The PDK used here is ASAP7 with modified .lib files: the timing, capacitance and power values were changed, while the .lef, .gds and wire RC files are unchanged. All results below are for the modified .lib, and differ from what the original PDK gives.

===== src/rtl/rotation_profile.sv =====
// rotation_profile
// Turns the shortest-path delta stream into a ramped steering-motor command.
// It requests delta calculations and latches every result. The wheel then
// moves through accelerate, cruise and decelerate phases until the remaining
// delta is within tolerance. A progress watchdog flags a stalled wheel.
//
// Ports:
//   clock, reset_n  : main clock, asynchronous active-low reset
//   start_rotation  : one-cycle pulse, begins a move (honoured in IDLE only)
//   abort           : level, forces IDLE with the drive off (highest priority)
//   delta_angle     : shortest distance reported by the calculator
//   dir_shortest    : 1 = CCW, 0 = CW
//   calc_updated    : one-cycle pulse, delta_angle/dir_shortest are valid
//   enable_calc     : requests continuous calculation while a move is active
//   pwm_duty        : duty command to the PWM generator
//   pwm_dir         : direction command
//   pwm_enable      : motor drive enable
//   rotation_busy   : high in every state except IDLE and FAULT
//   rotation_done   : one-cycle completion pulse
//   stall_fault     : sticky stall flag, cleared only by abort
module rotation_profile #(
    parameter logic [7:0]  DUTY_MIN     = 8'd20,
    parameter logic [7:0]  DUTY_MAX     = 8'd200,
    parameter int          RAMP_DIV     = 16,
    parameter logic [11:0] DECEL_ZONE   = 12'd200,
    parameter logic [11:0] TOL          = 12'd8,
    parameter logic [23:0] STALL_CYCLES = 24'd5_000_000
) (
    input  logic        reset_n,
    input  logic        clock,
    input  logic        start_rotation,
    input  logic        abort,
    input  logic [11:0] delta_angle,
    input  logic        dir_shortest,
    input  logic        calc_updated,
    output logic        enable_calc,
    output logic [7:0]  pwm_duty,
    output logic        pwm_dir,
    output logic        pwm_enable,
    output logic        rotation_busy,
    output logic        rotation_done,
    output logic        stall_fault
);

    localparam int DIV_W = (RAMP_DIV > 2) ? $clog2(RAMP_DIV) : 1;
    localparam logic [DIV_W-1:0] DIV_LAST = DIV_W'(RAMP_DIV - 1);
    localparam logic [DIV_W-1:0] DIV_ZERO = {DIV_W{1'b0}};
    localparam logic [DIV_W-1:0] DIV_ONE  = DIV_W'(1);

    typedef enum logic [2:0] {
        S_IDLE      = 3'd0,
        S_WAIT_CALC = 3'd1,
        S_ACCEL     = 3'd2,
        S_CRUISE    = 3'd3,
        S_DECEL     = 3'd4,
        S_DONE      = 3'd5,
        S_FAULT     = 3'd6
    } state_t;

    state_t           state_r;
    state_t           state_s;
    logic [11:0]      delta_q_r;
    logic             dir_q_r;
    logic             upd_r;
    logic [DIV_W-1:0] div_r;
    logic [DIV_W-1:0] div_s;
    logic [23:0]      wd_r;
    logic [23:0]      wd_s;
    logic [23:0]      wd_inc_s;
    logic [7:0]       duty_s;
    logic             dir_s;
    logic             drive_s;
    logic             tick_s;
    logic             progress_s;
    logic             active_s;
    logic             moving_s;

    // States in which the calculator runs and the watchdog counts
    function automatic logic calc_state(input state_t s);
        return (s == S_WAIT_CALC) || (s == S_ACCEL) ||
               (s == S_CRUISE)    || (s == S_DECEL);
    endfunction

    // Next-state, duty profile and watchdog decisions
    always_comb begin
        state_s    = state_r;
        duty_s     = pwm_duty;
        dir_s      = pwm_dir;
        drive_s    = pwm_enable;
        div_s      = div_r;
        wd_s       = wd_r;
        wd_inc_s   = wd_r + 24'd1;
        tick_s     = (div_r == DIV_LAST);
        // Progress is judged against the previously latched delta, so it is
        // evaluated on the pulse itself rather than one cycle later.
        progress_s = calc_updated && (delta_angle < delta_q_r);
        active_s   = calc_state(state_r);
        moving_s   = (state_r == S_ACCEL) || (state_r == S_CRUISE) ||
                     (state_r == S_DECEL);

        if (abort) begin
            state_s = S_IDLE;
            duty_s  = 8'd0;
            drive_s = 1'b0;
            div_s   = DIV_ZERO;
            wd_s    = 24'd0;
        end else if (active_s && !progress_s && (wd_inc_s >= STALL_CYCLES)) begin
            state_s = S_FAULT;
            duty_s  = 8'd0;
            drive_s = 1'b0;
            div_s   = DIV_ZERO;
            wd_s    = 24'd0;
        end else begin
            if (active_s) begin
                wd_s = progress_s ? 24'd0 : wd_inc_s;
            end else begin
                wd_s = 24'd0;
            end
            div_s = tick_s ? DIV_ZERO : (div_r + DIV_ONE);

            // A fresh result pointing the other way means the wheel overshot:
            // reverse at minimum duty and decelerate into the target.
            if (moving_s && upd_r && (dir_q_r != pwm_dir)) begin
                dir_s = dir_q_r;
                if (delta_q_r <= TOL) begin
                    state_s = S_DONE;
                    duty_s  = 8'd0;
                    drive_s = 1'b0;
                end else begin
                    state_s = S_DECEL;
                    duty_s  = DUTY_MIN;
                    div_s   = DIV_ZERO;
                end
            end else begin
                case (state_r)
                    S_IDLE: begin
                        duty_s  = 8'd0;
                        drive_s = 1'b0;
                        if (start_rotation) begin
                            state_s = S_WAIT_CALC;
                        end else begin
                            state_s = S_IDLE;
                        end
                    end
                    S_WAIT_CALC: begin
                        if (upd_r) begin
                            if (delta_q_r <= TOL) begin
                                state_s = S_DONE;
                                duty_s  = 8'd0;
                                drive_s = 1'b0;
                            end else begin
                                state_s = S_ACCEL;
                                duty_s  = DUTY_MIN;
                                dir_s   = dir_q_r;
                                drive_s = 1'b1;
                                div_s   = DIV_ZERO;
                            end
                        end else begin
                            state_s = S_WAIT_CALC;
                        end
                    end
                    S_ACCEL: begin
                        // Zone entry beats a coincident ramp step.
                        if (delta_q_r < DECEL_ZONE) begin
                            state_s = S_DECEL;
                            div_s   = DIV_ZERO;
                        end else if (tick_s) begin
                            if (pwm_duty >= (DUTY_MAX - 8'd1)) begin
                                duty_s  = DUTY_MAX;
                                state_s = S_CRUISE;
                            end else begin
                                duty_s = pwm_duty + 8'd1;
                            end
                        end else if (pwm_duty >= DUTY_MAX) begin
                            duty_s  = DUTY_MAX;
                            state_s = S_CRUISE;
                        end else begin
                            state_s = S_ACCEL;
                        end
                    end
                    S_CRUISE: begin
                        duty_s = DUTY_MAX;
                        if (delta_q_r < DECEL_ZONE) begin
                            state_s = S_DECEL;
                            div_s   = DIV_ZERO;
                        end else begin
                            state_s = S_CRUISE;
                        end
                    end
                    S_DECEL: begin
                        if (delta_q_r <= TOL) begin
                            state_s = S_DONE;
                            duty_s  = 8'd0;
                            drive_s = 1'b0;
                        end else if (tick_s) begin
                            duty_s = (pwm_duty > DUTY_MIN) ? (pwm_duty - 8'd1) : DUTY_MIN;
                        end else begin
                            state_s = S_DECEL;
                        end
                    end
                    S_DONE: begin
                        state_s = S_IDLE;
                        duty_s  = 8'd0;
                        drive_s = 1'b0;
                    end
                    S_FAULT: begin
                        state_s = S_FAULT;
                        duty_s  = 8'd0;
                        drive_s = 1'b0;
                    end
                    default: begin
                        state_s = S_IDLE;
                        duty_s  = 8'd0;
                        drive_s = 1'b0;
                    end
                endcase
            end
        end
    end

    // State, latched calculator result, counters and registered outputs
    always_ff @(posedge clock or negedge reset_n) begin
        if (!reset_n) begin
            state_r       <= S_IDLE;
            delta_q_r     <= 12'hFFF;
            dir_q_r       <= 1'b0;
            upd_r         <= 1'b0;
            div_r         <= DIV_ZERO;
            wd_r          <= 24'd0;
            pwm_duty      <= 8'd0;
            pwm_dir       <= 1'b0;
            pwm_enable    <= 1'b0;
            enable_calc   <= 1'b0;
            rotation_busy <= 1'b0;
            rotation_done <= 1'b0;
            stall_fault   <= 1'b0;
        end else begin
            state_r <= state_s;
            div_r   <= div_s;
            wd_r    <= wd_s;
            upd_r   <= calc_updated;
            if (calc_updated) begin
                delta_q_r <= delta_angle;
                dir_q_r   <= dir_shortest;
            end
            pwm_duty      <= duty_s;
            pwm_dir       <= dir_s;
            pwm_enable    <= drive_s;
            enable_calc   <= calc_state(state_s);
            rotation_busy <= (state_s != S_IDLE) && (state_s != S_FAULT);
            rotation_done <= (state_s == S_DONE);
            stall_fault   <= (state_s == S_FAULT);
        end
    end

endmodule


===== config.mk =====
export PLATFORM = asap7
export DESIGN_NAME = rotation_profile
export DESIGN_NICKNAME = d
export VERILOG_FILES = /design/src/rtl/rotation_profile.sv
export SDC_FILE = /design/constraint.sdc
export NUM_CORES = 1
export LEC_CHECK = 0
export BUFFER_PORTS_ARGS = -buffer_cell BUFx2_ASAP7_75t_R
export CORE_ASPECT_RATIO = 1.4
export CORE_MARGIN = 2
export CORE_UTILIZATION = 55
export CORNER = WC
export CTS_CLUSTER_SIZE = 16
export DETAILED_ROUTE_END_ITERATION = 12
export PLACE_DENSITY = 0.75
export SLEW_MARGIN = 20
export SYNTH_ARGS = -nofsm -noshare
export SYNTH_HDL_FRONTEND = slang
export SYNTH_SLANG_ARGS = --single-unit
export WC_NLDM_LIB_FILES = /design/modified/asap7sc7p5t_AO_RVT_SS_nldm_211120.lib /design/modified/asap7sc7p5t_INVBUF_RVT_SS_nldm_220122.lib /design/modified/asap7sc7p5t_OA_RVT_SS_nldm_211120.lib /design/modified/asap7sc7p5t_SIMPLE_RVT_SS_nldm_211120.lib /design/modified/asap7sc7p5t_SEQ_RVT_SS_nldm_220123.lib

===== constraint.sdc =====
# times in ps, capacitances in fF
create_clock -name clock -period 1010 [get_ports clock]
set_clock_uncertainty 10 [all_clocks]
set_input_delay 202 -clock clock [delete_from_list [all_inputs] [get_ports clock]]
set_output_delay 202 -clock clock [all_outputs]
set_load 10 [all_outputs]

===== asap7_excerpts/config.mk =====
# From asap7/config.mk (excerpt)
# A value set with ?= is a default, which the design's own settings replace.
export DONT_USE_CELLS          = *x1p*_ASAP7* *xp*_ASAP7*
export DONT_USE_CELLS          += SDF* ICG*
export MIN_ROUTING_LAYER       ?= M2
export MIN_CLK_ROUTING_LAYER   ?= M4
export MAX_ROUTING_LAYER       ?= M7

===== asap7_excerpts/tech.lef =====
# From asap7/lef/asap7_tech_1x_201209.lef (excerpt)
LAYER M2
  TYPE ROUTING ;
  DIRECTION HORIZONTAL ;
  WIDTH 0.018 ;
  PITCH 0.045 0.036 ;
END M2
LAYER M3
  TYPE ROUTING ;
  DIRECTION VERTICAL ;
  PITCH 0.036 ;
  WIDTH 0.018 ;
END M3
LAYER M4
  TYPE ROUTING ;
  DIRECTION HORIZONTAL ;
  PITCH 0.048 ;
  WIDTH 0.024 ;
END M4
LAYER M5
  TYPE ROUTING ;
  DIRECTION VERTICAL ;
  PITCH 0.048 ;
  WIDTH 0.024 ;
END M5
LAYER M6
  TYPE ROUTING ;
  DIRECTION HORIZONTAL ;
  PITCH 0.064 ;
  WIDTH 0.032 ;
END M6
LAYER M7
  TYPE ROUTING ;
  DIRECTION VERTICAL ;
  PITCH 0.064 ;
  WIDTH 0.032 ;
  TYPE ROUTING ;
  DIRECTION VERTICAL ;
END M7
# From asap7/lef/asap7sc7p5t_28_R_1x_220121a.lef (excerpt)
SITE asap7sc7p5t
  CLASS CORE ;
  SIZE 0.054 BY 0.270 ;
END asap7sc7p5t

===== asap7_excerpts/setRC.tcl =====
# From asap7/setRC.tcl (excerpt)
# Resistance in kohm and capacitance in fF, per um of wire. Final timing uses extracted values instead.
set_layer_rc -layer M2 -resistance 4.62311E-02 -capacitance 1.84542E-01
set_layer_rc -layer M3 -resistance 3.63251E-02 -capacitance 1.53955E-01
set_layer_rc -layer M4 -resistance 2.03083E-02 -capacitance 1.89434E-01
set_layer_rc -layer M5 -resistance 1.93005E-02 -capacitance 1.71593E-01
set_layer_rc -layer M6 -resistance 1.18619E-02 -capacitance 1.76146E-01
set_layer_rc -layer M7 -resistance 1.25311E-02 -capacitance 1.47030E-01
set_wire_rc -signal -resistance 3.23151E-02 -capacitance 1.73323E-01
set_wire_rc -clock -resistance 5.13971E-02 -capacitance 1.44549E-01

===== asap7_excerpts/modified/cells.lib =====
/* modified .lib (not the original values) */
/* An excerpt, not the whole library; the values are the modified ones that the flow read. Cells:
   for some kinds of gate, the type with the most instances after synthesis (run 1). It also covers
   part of the worst setup path after layout (run 1). Delay tables are given for some arcs of that
   path, cut to the rows and columns near its slews and loads. Of an arc's conditions, only those
   that set its delay on the path are kept. The other tables are samples, cut to their first index
   points. Units and nominal conditions, the same in each file, are given once. Other cells,
   attributes and tables are omitted. */
/* /design/modified/asap7sc7p5t_AO_RVT_SS_nldm_211120.lib (modified) */
library (asap7sc7p5t_AO_RVT_SS_nldm_211120) {
  delay_model : table_lookup;
  capacitive_load_unit (1,ff);
  leakage_power_unit : "1pW";
  time_unit : "1ps";
  voltage_unit : "1V";
  input_threshold_pct_fall : 50;
  input_threshold_pct_rise : 50;
  nom_voltage : 0.63;
  output_threshold_pct_fall : 50;
  output_threshold_pct_rise : 50;
  slew_lower_threshold_pct_fall : 10;
  slew_lower_threshold_pct_rise : 10;
  slew_upper_threshold_pct_fall : 90;
  slew_upper_threshold_pct_rise : 90;
  lu_table_template (delay_template_7x7_x1) {
    variable_1 : input_net_transition;
    variable_2 : total_output_net_capacitance;
  }
  power_lut_template (power_template_7x7_x1) {
    variable_1 : input_transition_time;
    variable_2 : total_output_net_capacitance;
  }
  cell (AO21x1_ASAP7_75t_R) {
    area : 0.08748;
    leakage_power () {
      value : 1053.08;
    }
    pin (Y) {
      direction : output;
      function : "(A1 * A2) + (B)";
      max_capacitance : 46.08;
      internal_power () {
        related_pin : "B";
        when : "(!A1 * !A2)";
        rise_power (power_template_7x7_x1) {
          index_1 ("5, 10");
          index_2 ("0.72, 1.44, 2.88");
          values ( \
            "0.143667, 0.14838, 0.151982", \
            "0.139506, 0.144401, 0.148343" \
          );
        }
      }
    }
    pin (A1) {
      direction : input;
      capacitance : 0.504216;
      rise_capacitance : 0.504216;
      fall_capacitance : 0.496919;
    }
    pin (A2) {
      direction : input;
      capacitance : 0.517687;
      rise_capacitance : 0.517454;
      fall_capacitance : 0.517687;
    }
    pin (B) {
      direction : input;
      capacitance : 0.518558;
      rise_capacitance : 0.514834;
      fall_capacitance : 0.518558;
    }
  }
  cell (AO22x1_ASAP7_75t_R) {
    area : 0.13122;
    pin (Y) {
      direction : output;
      function : "(A1 * A2) + (B1 * B2)";
      max_capacitance : 46.08;
      timing () {
        related_pin : "A2";
        timing_sense : positive_unate;
        timing_type : combinational;
        when : "(A1 * !B1 * B2)";
        cell_rise (delay_template_7x7_x1) {
          index_1 ("40, 80, 160");
          index_2 ("0.72, 1.44");
          values ( \
            "48.2527, 54.7537", \
            "60.0527, 66.7322", \
            "76.5057, 83.4735" \
          );
        }
      }
    }
    pin (A1) {
      direction : input;
      capacitance : 0.340467;
      rise_capacitance : 0.340467;
      fall_capacitance : 0.339097;
    }
    pin (A2) {
      direction : input;
      capacitance : 0.373065;
      rise_capacitance : 0.370738;
      fall_capacitance : 0.373065;
    }
    pin (B1) {
      direction : input;
      capacitance : 0.362414;
      rise_capacitance : 0.362414;
      fall_capacitance : 0.357725;
    }
    pin (B2) {
      direction : input;
      capacitance : 0.387473;
      rise_capacitance : 0.387473;
      fall_capacitance : 0.387294;
    }
  }
}
/* /design/modified/asap7sc7p5t_INVBUF_RVT_SS_nldm_220122.lib (modified) */
library (asap7sc7p5t_INVBUF_RVT_SS_nldm_211120) {
  lu_table_template (delay_template_7x7_x1) {
    variable_1 : input_net_transition;
    variable_2 : total_output_net_capacitance;
  }
  cell (BUFx2_ASAP7_75t_R) {
    area : 0.0729;
    leakage_power () {
      value : 1301.27;
    }
    pin (Y) {
      direction : output;
      function : "A";
      max_capacitance : 92.16;
      timing () {
        related_pin : "A";
        timing_sense : positive_unate;
        timing_type : combinational;
        cell_rise (delay_template_7x7_x1) {
          index_1 ("20, 40, 80");
          index_2 ("5.76, 11.52");
          values ( \
            "45.7367, 64.8006", \
            "52.7079, 71.6862", \
            "63.3846, 82.4968" \
          );
        }
      }
    }
    pin (A) {
      direction : input;
      capacitance : 0.572345;
      rise_capacitance : 0.572345;
      fall_capacitance : 0.572204;
    }
  }
  cell (INVx1_ASAP7_75t_R) {
    area : 0.04374;
    leakage_power () {
      value : 268.72;
    }
    pin (Y) {
      direction : output;
      function : "!A";
      max_capacitance : 46.08;
      timing () {
        related_pin : "A";
        timing_sense : negative_unate;
        timing_type : combinational;
        cell_rise (delay_template_7x7_x1) {
          index_1 ("5, 10, 20");
          index_2 ("0.72, 1.44, 2.88");
          values ( \
            "15.0034, 22.0812, 36.0568", \
            "17.6753, 24.8019, 38.7936", \
            "22.9671, 30.2435, 44.2666" \
          );
        }
      }
    }
    pin (A) {
      direction : input;
      capacitance : 0.659793;
      rise_capacitance : 0.659793;
      fall_capacitance : 0.659048;
    }
  }
}
/* /design/modified/asap7sc7p5t_OA_RVT_SS_nldm_211120.lib (modified) */
library (asap7sc7p5t_OA_RVT_SS_nldm_211120) {
  lu_table_template (delay_template_7x7_x1) {
    variable_1 : input_net_transition;
    variable_2 : total_output_net_capacitance;
  }
  cell (OA211x2_ASAP7_75t_R) {
    area : 0.11664;
    pin (Y) {
      direction : output;
      function : "(A1 * B * C) + (A2 * B * C)";
      max_capacitance : 92.16;
      timing () {
        related_pin : "A1";
        timing_sense : positive_unate;
        timing_type : combinational;
        cell_fall (delay_template_7x7_x1) {
          index_1 ("10, 20");
          index_2 ("2.88, 5.76");
          values ( \
            "53.8264, 63.1427", \
            "55.9908, 65.2431" \
          );
        }
      }
    }
    pin (A1) {
      direction : input;
      capacitance : 0.443468;
      rise_capacitance : 0.441053;
      fall_capacitance : 0.443468;
    }
    pin (A2) {
      direction : input;
      capacitance : 0.471775;
      rise_capacitance : 0.471775;
      fall_capacitance : 0.471334;
    }
    pin (B) {
      direction : input;
      capacitance : 0.357643;
      rise_capacitance : 0.357643;
      fall_capacitance : 0.352736;
    }
    pin (C) {
      direction : input;
      capacitance : 0.367653;
      rise_capacitance : 0.367653;
      fall_capacitance : 0.360904;
    }
  }
  cell (OAI21x1_ASAP7_75t_R) {
    area : 0.11664;
    leakage_power () {
      value : 916.421;
    }
    pin (Y) {
      direction : output;
      function : "(!A1 * !A2) + (!B)";
      max_capacitance : 46.08;
    }
    pin (A1) {
      direction : input;
      capacitance : 1.00768;
      rise_capacitance : 1.00768;
      fall_capacitance : 0.99811;
    }
    pin (A2) {
      direction : input;
      capacitance : 0.85688;
      rise_capacitance : 0.85688;
      fall_capacitance : 0.855049;
    }
    pin (B) {
      direction : input;
      capacitance : 1.14421;
      rise_capacitance : 1.14331;
      fall_capacitance : 1.14421;
    }
  }
}
/* /design/modified/asap7sc7p5t_SIMPLE_RVT_SS_nldm_211120.lib (modified) */
library (asap7sc7p5t_SIMPLE_RVT_SS_nldm_211120) {
  lu_table_template (delay_template_7x7_x1) {
    variable_1 : input_net_transition;
    variable_2 : total_output_net_capacitance;
  }
  power_lut_template (power_template_7x7_x1) {
    variable_1 : input_transition_time;
    variable_2 : total_output_net_capacitance;
  }
  cell (AND2x2_ASAP7_75t_R) {
    area : 0.08748;
    leakage_power () {
      value : 1219.57;
    }
    pin (Y) {
      direction : output;
      function : "(A * B)";
      max_capacitance : 92.16;
      internal_power () {
        related_pin : "B";
        rise_power (power_template_7x7_x1) {
          index_1 ("5, 10");
          index_2 ("1.44, 2.88, 5.76");
          values ( \
            "0.267977, 0.279653, 0.290023", \
            "0.264699, 0.275602, 0.286256" \
          );
        }
      }
    }
    pin (A) {
      direction : input;
      capacitance : 0.425121;
      rise_capacitance : 0.425121;
      fall_capacitance : 0.415296;
    }
    pin (B) {
      direction : input;
      capacitance : 0.465869;
      rise_capacitance : 0.465394;
      fall_capacitance : 0.465869;
    }
  }
  cell (AND4x1_ASAP7_75t_R) {
    area : 0.10206;
    pin (Y) {
      direction : output;
      function : "(A * B * C * D)";
      max_capacitance : 46.08;
      timing () {
        related_pin : "A";
        timing_sense : positive_unate;
        timing_type : combinational;
        cell_rise (delay_template_7x7_x1) {
          index_1 ("20, 40, 80, 160");
          index_2 ("0.72, 1.44, 2.88");
          values ( \
            "46.8249, 53.9716, 66.058", \
            "53.2126, 60.2778, 72.2438", \
            "63.9155, 71.2181, 83.4734", \
            "79.5203, 86.9538, 99.3771" \
          );
        }
      }
    }
    pin (A) {
      direction : input;
      capacitance : 0.525408;
      rise_capacitance : 0.524783;
      fall_capacitance : 0.525408;
    }
    pin (B) {
      direction : input;
      capacitance : 0.485394;
      rise_capacitance : 0.485394;
      fall_capacitance : 0.477025;
    }
    pin (C) {
      direction : input;
      capacitance : 0.481944;
      rise_capacitance : 0.481944;
      fall_capacitance : 0.47212;
    }
    pin (D) {
      direction : input;
      capacitance : 0.500157;
      rise_capacitance : 0.500157;
      fall_capacitance : 0.489062;
    }
  }
  cell (NAND2x1_ASAP7_75t_R) {
    area : 0.08748;
    leakage_power () {
      value : 489.552;
    }
    pin (Y) {
      direction : output;
      function : "(!A) + (!B)";
      max_capacitance : 46.08;
      timing () {
        related_pin : "A";
        timing_sense : negative_unate;
        timing_type : combinational;
        cell_rise (delay_template_7x7_x1) {
          index_1 ("5, 10");
          index_2 ("0.72, 1.44");
          values ( \
            "23.701, 31.2163", \
            "26.3044, 33.8842" \
          );
        }
      }
    }
    pin (A) {
      direction : input;
      capacitance : 0.952646;
      rise_capacitance : 0.952646;
      fall_capacitance : 0.919193;
    }
    pin (B) {
      direction : input;
      capacitance : 0.952177;
      rise_capacitance : 0.952083;
      fall_capacitance : 0.952177;
    }
  }
  cell (NOR2x1_ASAP7_75t_R) {
    area : 0.08748;
    leakage_power () {
      value : 825.043;
    }
    pin (Y) {
      direction : output;
      function : "(!A * !B)";
      max_capacitance : 46.08;
      timing () {
        related_pin : "A";
        timing_sense : negative_unate;
        timing_type : combinational;
        cell_rise (delay_template_7x7_x1) {
          index_1 ("5, 10");
          index_2 ("0.72, 1.44, 2.88");
          values ( \
            "22.1721, 29.5657, 44.1917", \
            "24.7671, 32.2156, 46.9017" \
          );
        }
      }
    }
    pin (A) {
      direction : input;
      capacitance : 0.761566;
      rise_capacitance : 0.739605;
      fall_capacitance : 0.761566;
    }
    pin (B) {
      direction : input;
      capacitance : 0.77408;
      rise_capacitance : 0.77408;
      fall_capacitance : 0.772684;
    }
  }
  cell (OR2x6_ASAP7_75t_R) {
    area : 0.17496;
    pin (Y) {
      direction : output;
      function : "(A) + (B)";
      max_capacitance : 184.32;
      timing () {
        related_pin : "A";
        timing_sense : positive_unate;
        timing_type : combinational;
        cell_fall (delay_template_7x7_x1) {
          index_1 ("80, 160");
          index_2 ("2.88, 5.76, 11.52");
          values ( \
            "73.8105, 79.2851, 87.8828", \
            "92.353, 98.1562, 107.117" \
          );
        }
      }
    }
    pin (A) {
      direction : input;
      capacitance : 1.03481;
      rise_capacitance : 1.03481;
      fall_capacitance : 1.034;
    }
    pin (B) {
      direction : input;
      capacitance : 1.01921;
      rise_capacitance : 1.00263;
      fall_capacitance : 1.01921;
    }
  }
  cell (OR3x1_ASAP7_75t_R) {
    area : 0.08748;
    leakage_power () {
      value : 901.305;
    }
    pin (Y) {
      direction : output;
      function : "(A) + (B) + (C)";
      max_capacitance : 46.08;
    }
    pin (A) {
      direction : input;
      capacitance : 0.598605;
      rise_capacitance : 0.598605;
      fall_capacitance : 0.597799;
    }
    pin (B) {
      direction : input;
      capacitance : 0.556884;
      rise_capacitance : 0.549697;
      fall_capacitance : 0.556884;
    }
    pin (C) {
      direction : input;
      capacitance : 0.557452;
      rise_capacitance : 0.547714;
      fall_capacitance : 0.557452;
    }
  }
  cell (TIEHIx1_ASAP7_75t_R) {
    area : 0.04374;
    leakage_power () {
      value : 0.58683;
    }
    pin (H) {
      direction : output;
      function : "1";
    }
  }
  cell (XNOR2x2_ASAP7_75t_R) {
    area : 0.16038;
    leakage_power () {
      value : 1771.18;
    }
    pin (Y) {
      direction : output;
      function : "(A * B) + (!A * !B)";
      max_capacitance : 92.16;
      timing () {
        related_pin : "A";
        timing_sense : positive_unate;
        timing_type : combinational;
        when : "B";
        cell_rise (delay_template_7x7_x1) {
          index_1 ("5, 10");
          index_2 ("1.44, 2.88");
          values ( \
            "38.0266, 45.0444", \
            "39.6047, 46.625" \
          );
        }
      }
    }
    pin (A) {
      direction : input;
      capacitance : 0.99241;
      rise_capacitance : 0.991515;
      fall_capacitance : 0.99241;
    }
    pin (B) {
      direction : input;
      capacitance : 0.94467;
      rise_capacitance : 0.94467;
      fall_capacitance : 0.851013;
    }
  }
}
/* /design/modified/asap7sc7p5t_SEQ_RVT_SS_nldm_220123.lib (modified) */
library (asap7sc7p5t_SEQ_RVT_SS_nldm_220123) {
  lu_table_template (delay_template_7x7) {
    variable_1 : input_net_transition;
    variable_2 : total_output_net_capacitance;
  }
  power_lut_template (passive_power_template_7x1) {
    variable_1 : input_transition_time;
  }
  cell (DFFASRHQNx1_ASAP7_75t_R) {
    area : 0.37908;
    leakage_power () {
      value : 2082.28;
    }
    pin (QN) {
      direction : output;
      function : "IQN";
      max_capacitance : 46.08;
      timing () {
        related_pin : "CLK";
        timing_sense : non_unate;
        timing_type : rising_edge;
        cell_fall (delay_template_7x7) {
          index_1 ("20, 40");
          index_2 ("1.44, 2.88, 5.76");
          values ( \
            "126.656, 145.546, 172.871", \
            "135.838, 154.742, 182.048" \
          );
        }
      }
    }
    pin (CLK) {
      direction : input;
      capacitance : 0.503419;
      rise_capacitance : 0.503419;
      fall_capacitance : 0.502739;
      internal_power () {
        when : "(!D * !RESETN * !SETN * !QN)";
        rise_power (passive_power_template_7x1) {
          index_1 ("5, 10");
          values ( \
            "0.239863, 0.238086" \
          );
        }
      }
    }
    pin (D) {
      direction : input;
      capacitance : 0.612261;
      rise_capacitance : 0.612261;
      fall_capacitance : 0.605164;
    }
    pin (RESETN) {
      direction : input;
      capacitance : 0.816669;
      rise_capacitance : 0.816669;
      fall_capacitance : 0.813237;
    }
    pin (SETN) {
      direction : input;
      capacitance : 1.19064;
      rise_capacitance : 1.19064;
      fall_capacitance : 1.19004;
    }
    ff (IQN,IQNN) {
      clear : "!SETN";
      clocked_on : "CLK";
      next_state : "!D";
      preset : "!RESETN";
    }
  }
}

Results with the modified .lib:
# Cells and area after synthesis (run 1), for the excerpt's cell types
[synth_cells_by_type]
columns = ["lib_cell", "n", "total_area_um2"]
rows = [
  ["DFFASRHQNx1", 58, 21.987],
  ["AO21x1", 35, 3.062],
  ["INVx1", 33, 1.443],
  ["AND2x2", 31, 2.712],
  ["NOR2x1", 28, 2.449],
  ["OR3x1", 23, 2.012],
  ["NAND2x1", 22, 1.925],
  ["OAI21x1", 13, 1.516],
  ["AND4x1", 12, 1.225],
  ["BUFx2", 11, 0.802],
  ["OA211x2", 10, 1.166],
  ["XNOR2x2", 6, 0.962],
  ["AO22x1", 5, 0.656],
  ["OR2x6", 2, 0.350],
  ["TIEHIx1", 1, 0.044],
  ["types not in the excerpt (32)", 145, 18.152],
  ["all cells", 435, 60.463],
]

# Slew, load and delay along the final worst setup path (run 1)
# Loads are pin plus wire capacitance. Wire resistance can move a delay away from a plain table lookup.
[layout_path_start]
path_kind = "register -> register"
launch_clock_arrival_ps = 91.7
[layout_arcs]
columns = ["lib_cell", "pins", "edges", "input_wire_delay_ps", "in_slew_ps", "load_fF", "arc_delay_ps"]
rows = [
  ["DFFASRHQNx1", "CLK -> QN", "rise -> fall", 0.0, 30.4, 4.60, 166.4],
  ["OR4x2", "C -> Y", "fall -> fall", 0.4, 106.2, 2.45, 112.3],
  ["OR4x1", "C -> Y", "fall -> fall", 0.2, 42.5, 8.62, 134.9],
  ["OR2x6", "A -> Y", "fall -> fall", 1.6, 129.4, 2.17, 83.8],
  ["AO22x1", "B2 -> Y", "fall -> fall", 0.1, 26.1, 0.56, 46.8],
  ["OA211x2", "A1 -> Y", "fall -> fall", 0.0, 18.4, 3.69, 58.2],
  ["AOI21x1", "B -> Y", "fall -> rise", 0.2, 34.8, 1.20, 30.7],
  ["BUFx2", "A -> Y", "rise -> rise", 0.1, 36.9, 9.59, 62.8],
  ["AND4x1", "A -> Y", "rise -> rise", 3.0, 79.8, 2.58, 80.7],
  ["AO22x1", "A2 -> Y", "rise -> rise", 0.5, 55.5, 0.71, 52.8],
]
[layout_path_end]
t_arrival_ps = 927.3
required_ps = 1054.9
path_slack_ps = 127.6

Results with the modified .lib:
==> results of run 1 <==
==> through the flow <==
| step | std cells | util, % | cell area [um2] |
|---|---|---|---|
| 3_3_place_gp | 598 | 61.90 | 66.19 |
| 4_1_cts | 614 | 63.60 | 68.02 |
| 3_5_place_dp | 598 | 61.90 | 66.19 |
| 6_report | 614 | 63.60 | 68.02 |
| 2_1_floorplan | 492 | - | 62.96 |
| 5_1_grt | 614 | 63.60 | 68.02 |
==> metal layers <==
layer  wire, um  track usage [%]
M2          405            14.21
M3          664            15.58
M4           96            1.830
M5           26            1.827
M6            0                0
M7            0                0
==> power by group through the flow <==
stage / sequential [W] / combinational [W] / clock, W
CTS: 0.0000491 / 0.0000564 / 0.0000549
detailed placement: 0.0000502 / 0.0000563 / 0
floorplan: 0.0000492 / 0.0000493 / 0
finish: 0.0000492 / 0.0000566 / 0.0000544
global placement: 0.0000501 / 0.0000561 / 0
global route: 0.0000495 / 0.0000585 / 0.0000567
==> logic make-up (layout without fill, tap and decap cells) <==
family / count (synthesis) / count (layout)
buffers and inverters: 53 / 85
XOR/XNOR: 12 / 12
AO/OA/AOI/OAI: 116 / 116
AND/OR/NAND/NOR: 195 / 195
flip-flops: 58 / 58
other: 1 / 58
==> final timing paths <==
kind | slack (ps) | cells past startpoint | from | endpoint
worst min register to register | 119 | 1 | pwm_dir$_DFFE_PN0P_ | pwm_dir$_DFFE_PN0P_
worst max-delay path | 128 | 9 | wd_r[8]$_DFF_PN0_ | pwm_duty[6]$_DFFE_PN0P_
worst min-delay path | 107 | 1 | reset_n | pwm_duty[0]$_DFFE_PN0P_
worst max register to register | 128 | 9 | wd_r[8]$_DFF_PN0_ | pwm_duty[6]$_DFFE_PN0P_
max in group asynchronous | 623 | 2 | reset_n | delta_q_r[9]$_DFFE_PN1P_
min in group clock | 119 | 1 | pwm_dir$_DFFE_PN0P_ | pwm_dir$_DFFE_PN0P_
==> critical path: cells and delay by family, from the launching register on <==
kind / cells / cell delay [ps]
AND/OR/NAND/NOR: 4 / 412
AO/OA/AOI/OAI: 4 / 188
flip-flops: 1 / 166
buffers and inverters: 1 / 63
==> cell type report <==
| class | instances | share of cell area (%) |
|---|---|---|
| multi-input cells | 323 | 51.40 |
| flip-flops and latches | 58 | 32.33 |
| repair buffers | 36 | 3.880 |
| well taps | 90 | 3.859 |
| tie cells | 58 | 3.730 |
| clock buffers | 16 | 2.680 |
| inverters | 33 | 2.122 |
==> sequential cells by signal, summed over array words and instances, names as in the netlist <==
register / flops
upd_r: 1
enable_calc: 1
pwm_duty: 8
pwm_enable: 1
wd_r: 23
delta_q_r: 12
rotation_done: 1
stall_fault: 1
pwm_dir: 1
dir_q_r: 1
state_r: 3
div_r: 4
rotation_busy: 1
==> cells in the final DEF (no fill, tap or decap), types with 13 or more instances in the layout <==
cell type | synthesis | final
AND2x2 | 31 | 31
AND3x1 | 18 | 18
AO21x1 | 35 | 35
BUFx2 | 11 | 37
DFFASRHQNx1 | 58 | 58
INVx1 | 33 | 33
NAND2x1 | 22 | 22
NOR2x1 | 28 | 28
OA21x2 | 13 | 13
OAI21x1 | 13 | 13
OR2x2 | 14 | 14
OR3x1 | 23 | 23
TIEHIx1 | 1 | 58
==> flow_summary_export.csv, run 1 <==
group,metric,value,unit
power,powerDensity,2357,mW/mm2
die,design.core.area,106.9,um2
setup_path,start_kind,"flop",
detailed_routing,drcViolationCount,0,
setup_path,cp.required,1055,ps
sta,slew-limit-headroom,22.02,%
setup_path,worstSetupPathType,"reg -> reg",
synthesis,netlist_area,60.46,um2
global_route,grt.total_usage,6.956,%
synthesis,ys_warn_count,1,
final_layout,num-fill-cells,612,
global_route,grt_max_degree,41,
global_route,grt_pass1_wl,1934,um
sta,setup_viol,0,
clocking,ctsHoldBuffers,0,
final_layout,diodes,0,
clocking,cts.htree.levels,3,
final_layout,drive_above_1_share,33.59,%
synthesis,synth_comb_area_leader,"simple AND/OR/NAND/NOR gates",
setup_path,path_common_cell,"AO22x1",
power,peakVddDrop,0.8469,mV
synthesis,synthAdderAreaFrac,0,%
synthesis,synth_cell_type_count,47,
sta,fin_ws,127.6,ps
power,p_total,0.0001603,W
die,ioPinCount,32,
global_route,overflow,0,
sta,hold_viol_final,0,
synthesis,avgSynthCellArea,0.1390,um2
placement,dp_slack,135.9,ps
setup_path,end_kind,"flop",
detailed_routing,num_vias,4402,
clocking,postCtsSetupBuffers,0,
clocking,cts_tree,"built",
sta,worstMarginPinSlew,249.5,ps
power,p_int,0.0001089,W
synthesis,yosys.area.top_type,"DFFASRHQNx1",
clocking,clock_latency,94,ps
synthesis,ys_top_cells_by_area,"DFFASRHQNx1 (36%), AO21x1 (5.1%), AND2x2 (4.5%)",
synthesis,synth_most_common_cell,"DFFASRHQNx1",
clocking,cts_root_buffer,"BUFx4",
run_status,status,"finished, final reports clean",
power,p_sw,0.00005101,W
final_layout,area_growth,12.49,%
synthesis,synthTopCellsByCount,"DFFASRHQNx1 (58), AO21x1 (35), INVx1 (33)",
sta,holdWs,107.4,ps
die,fp.dieH,16.41,um
final_layout,multi_input_area,34.96,um2
placement,io_buffers,31,
hold_path,hp-class,"in -> async",
synthesis,synthArstFlopShare,100.0,%
setup_path,crit_arrival,927,ps
sta,fmaxAchievable,1.133,GHz
setup_path,cp_cell_sequence,"OR4x2 > OR4x1 > OR2x6 > AO22x1 > OA211x2 > AOI21x1 > BUFx2 > AND4x1 > AO22x1",
synthesis,yosysSeqAreaShare,36.36,%
clocking,path_clk_slew,35,ps
die,die_w,12.86,um
global_route,grt_pass1_vias,4045,
power,p_leak,416.2,nW
setup_path,cp_max_fo,12,
placement,finalWeightedCongestion,0.5899,
sta,tns,0,ps
die,initial_utilization,56.54,%
detailed_routing,wl_per_cell,1.941,um
placement,place_hpwl,915.3,um
setup_path,slowest_stage,"DFFASRHQNx1",
synthesis,synth_flop_cell,"DFFASRHQNx1",
die,fp-row-count,45,
detailed_routing,drt-vias-per-instance,7.169,
clocking,cts_made_buffers,9,
sta,post-route-period-util,87.36,%
detailed_routing,drtPass1Iterations,4,
clocking,cts_resized,0,
detailed_routing,drt_iter0_drc,184,
synthesis,synth_top_area_share,36.36,%
power,switching_share,31.82,%
power,seq_power_share,30.7,%
die,dieArea,211.0,um2
setup_path,max_stage_delay,166,ps
detailed_routing,drt_wl_total,1192,um
synthesis,synth-simple-area-share,31.35,%
sta,post-route-min-period,882.4,ps
final_layout,nets,537,
synthesis,synth_compound_area_share,23.27,%
sta,report.final.slew_viol_count,0,
detailed_routing,ant_nets,0,
job,max-cap-violations,0,
power,clkPwrFrac,34.0,%
clocking,clk_path_buf_depth,2,
power,pwr-share-comb,35.3,%
synthesis,synth_seq_cells,58,
synthesis,syn_inst,435,
final_layout,regArea,21.99,um2
synthesis,synth_xor_area_share,3.207,%
clocking,numClockSinks,58,
sta,rsz0062_at_grt,"false",
No activity file was read; power rests on OpenSTA's default activity.
==> run 2: changes to the inputs <==
--- a/config.mk
+++ b/config.mk
@@ -12,7 +12,7 @@
 export CORNER = WC
 export CTS_CLUSTER_SIZE = 16
 export DETAILED_ROUTE_END_ITERATION = 12
-export PLACE_DENSITY = 0.75
+export PLACE_DENSITY = 0.85
 export SLEW_MARGIN = 20
 export SYNTH_ARGS = -nofsm -noshare
 export SYNTH_HDL_FRONTEND = slang
Results with the modified .lib:
==> run 2 against run 1 <==
  * Via count increased by 2.0%
  * Combinational power increased by 0.9%
  * Final area unchanged
  * Non-clock buffer count increased by 3
  * Wire length increased by 1.8%
  * Hold slack got worse by 14 ps
  * Maximum frequency decreased by 1.9%
  * Sequential power about the same
  * Flip-flop and latch count unchanged
  * Critical path depth increased by 2
  * Count of clock-buffer cells in the layout decreased by 7
  * Critical endpoint is now wd_r[4]$_DFF_PN0_
==> flow_summary_export.csv, run 2 (synthesis results as in run 1) <==
group,metric,value,unit
die,ioPinCount,32,
die,dieArea,211.0,um2
detailed_routing,drcViolationCount,0,
sta,slew-limit-headroom,22.88,%
global_route,grt_pass1_vias,4265,
clocking,cts_tree,"built",
sta,report.final.slew_viol_count,0,
detailed_routing,wl_m3,666,um
setup_path,end_kind,"flop",
detailed_routing,num_vias,4490,
die,die_w,12.86,um
placement,dp_slack,100.1,ps
final_layout,final_area,68.02,um2
final_layout,drive_above_1_share,33.97,%
placement,io_buffers,31,
detailed_routing,ant_nets,0,
power,p_leak,413.9,nW
clocking,ctsHoldBuffers,0,
global_route,grt_pass1_wl,1985,um
die,initial_utilization,56.54,%
power,powerDensity,2240,mW/mm2
final_layout,largest-register,"wd_r",
final_layout,largest_reg_flops,23,
sta,rsz0062_at_grt,"false",
clocking,numClockSinks,58,
die,fp.dieH,16.41,um
final_layout,diodes,0,
final_layout,regArea,21.99,um2
setup_path,cp_max_fo,11,
clocking,path_clk_slew,39,ps
sta,tns,0,ps
global_route,grt.total_usage,7.130,%
placement,place_hpwl,917.3,um
final_layout,biggestRegsByFlops,"wd_r: 23 flops, delta_q_r: 12 flops, pwm_duty: 8 flops",
sta,fin_ws,110.9,ps
run_status,status,"finished, final reports clean",
setup_path,cp.required,1061,ps
clocking,clock_latency,98,ps
final_layout,multi_input_area,34.96,um2
setup_path,crit_arrival,950,ps
clocking,postCtsSetupBuffers,0,
setup_path,start_kind,"flop",
sta,setup_viol,0,
sta,hold_viol_final,0,
global_route,grt_max_degree,36,
setup_path,worstSetupPathType,"reg -> reg",
detailed_routing,wl_m2,385,um
final_layout,nets,540,
clocking,cts_root_buffer,"BUFx4",
placement,finalWeightedCongestion,0.6273,
clocking,clk_path_buf_depth,2,
setup_path,rr_worst_depth,11,
detailed_routing,wl_per_cell,1.966,um
sta,post-route-period-util,89.02,%
detailed_routing,drt_iter0_drc,135,
sta,post-route-min-period,899.1,ps
placement,post_dp_cell_area,66.27,um2
final_layout,num-fill-cells,588,
detailed_routing,wl_m4,110,um
final_layout,final_cell_mix,"DFFASRHQNx1 (58), TIEHIx1 (58), BUFx2 (36)",
job,max-cap-violations,0,
die,design.core.area,106.9,um2
detailed_routing,drt_wl_total,1213,um
final_layout,area_growth,12.49,%
die,fp-row-count,45,
hold_path,hp-class,"in -> async",
clocking,cts_resized,0,
global_route,overflow,0,
clocking,cts_made_buffers,9,
sta,fmaxAchievable,1.112,GHz
detailed_routing,drtPass1Iterations,4,
clocking,cts.htree.levels,3,
detailed_routing,drt-vias-per-instance,7.277,
sta,worstMarginPinSlew,246.8,ps
power,peakVddDrop,0.8274,mV
run 2: worst max-delay path: stages (launching register included):
cell,delay [ps]
DFFASRHQNx1,168
OR4x1,114
BUFx2,63
OR2x6,69
OR3x1,70
AO22x1,53
OA211x2,59
AOI21x1,31
AND4x1,71
BUFx3,53
BUFx3,46
AND3x2,51
run 2: path summary, 6_finish.rpt:
path | to | slack (ps) | start
worst max-delay path | wd_r[4]$_DFF_PN0_ | 111 | wd_r[0]$_DFF_PN0_
worst min-delay path | pwm_duty[1]$_DFFE_PN0P_ | 94 | reset_n
worst max register to register | wd_r[4]$_DFF_PN0_ | 111 | wd_r[0]$_DFF_PN0_
worst min register to register | pwm_dir$_DFFE_PN0P_ | 117 | pwm_dir$_DFFE_PN0P_
max in group asynchronous | delta_q_r[10]$_DFFE_PN1P_ | 618 | reset_n
min in group clock | dir_q_r$_DFFE_PN0P_ | 116 | dir_shortest
run 2: layer usage:
metal	share of wire (%)	track usage (%)	vias up
M7	0	0	-
M6	0	0	0
M5	4.1	2.808	0
M4	9.1	2.094	45
M3	55	15.55	329
M2	32	14.02	2436
M1	-	-	1680
run 2: area by class of cell:
class / instances / area share [%]
timing repair buffer: 39 / 4.244
sequential: 58 / 32.33
multi-input combinational: 323 / 51.40
inverter: 33 / 2.122
tie: 58 / 3.730
tap: 90 / 3.859
clock inverter: 7 / 0.9646
clock buffer: 9 / 1.350
run 2: power breakdown:
group	switching (W)	internal, W	leakage (nW)
sequential	0.00000471	0.0000441	60.2
clock	0.0000257	0.0000207	14.4
combinational	0.0000256	0.0000312	339
run 2: per-stage QoR:
stage / util, % / total power (W) / instances / hold slack, ps
floorplan: - / 0.00009851 / 492 / 110.9
global placement: 61.96 / 0.0001056 / 599 / 115.2
detailed placement: 61.96 / 0.0001062 / 599 / 120.1
CTS: 63.44 / 0.0001522 / 615 / 94.85
global route: 63.60 / 0.0001571 / 617 / 91.62
finish: 63.60 / 0.0001524 / 617 / 93.86
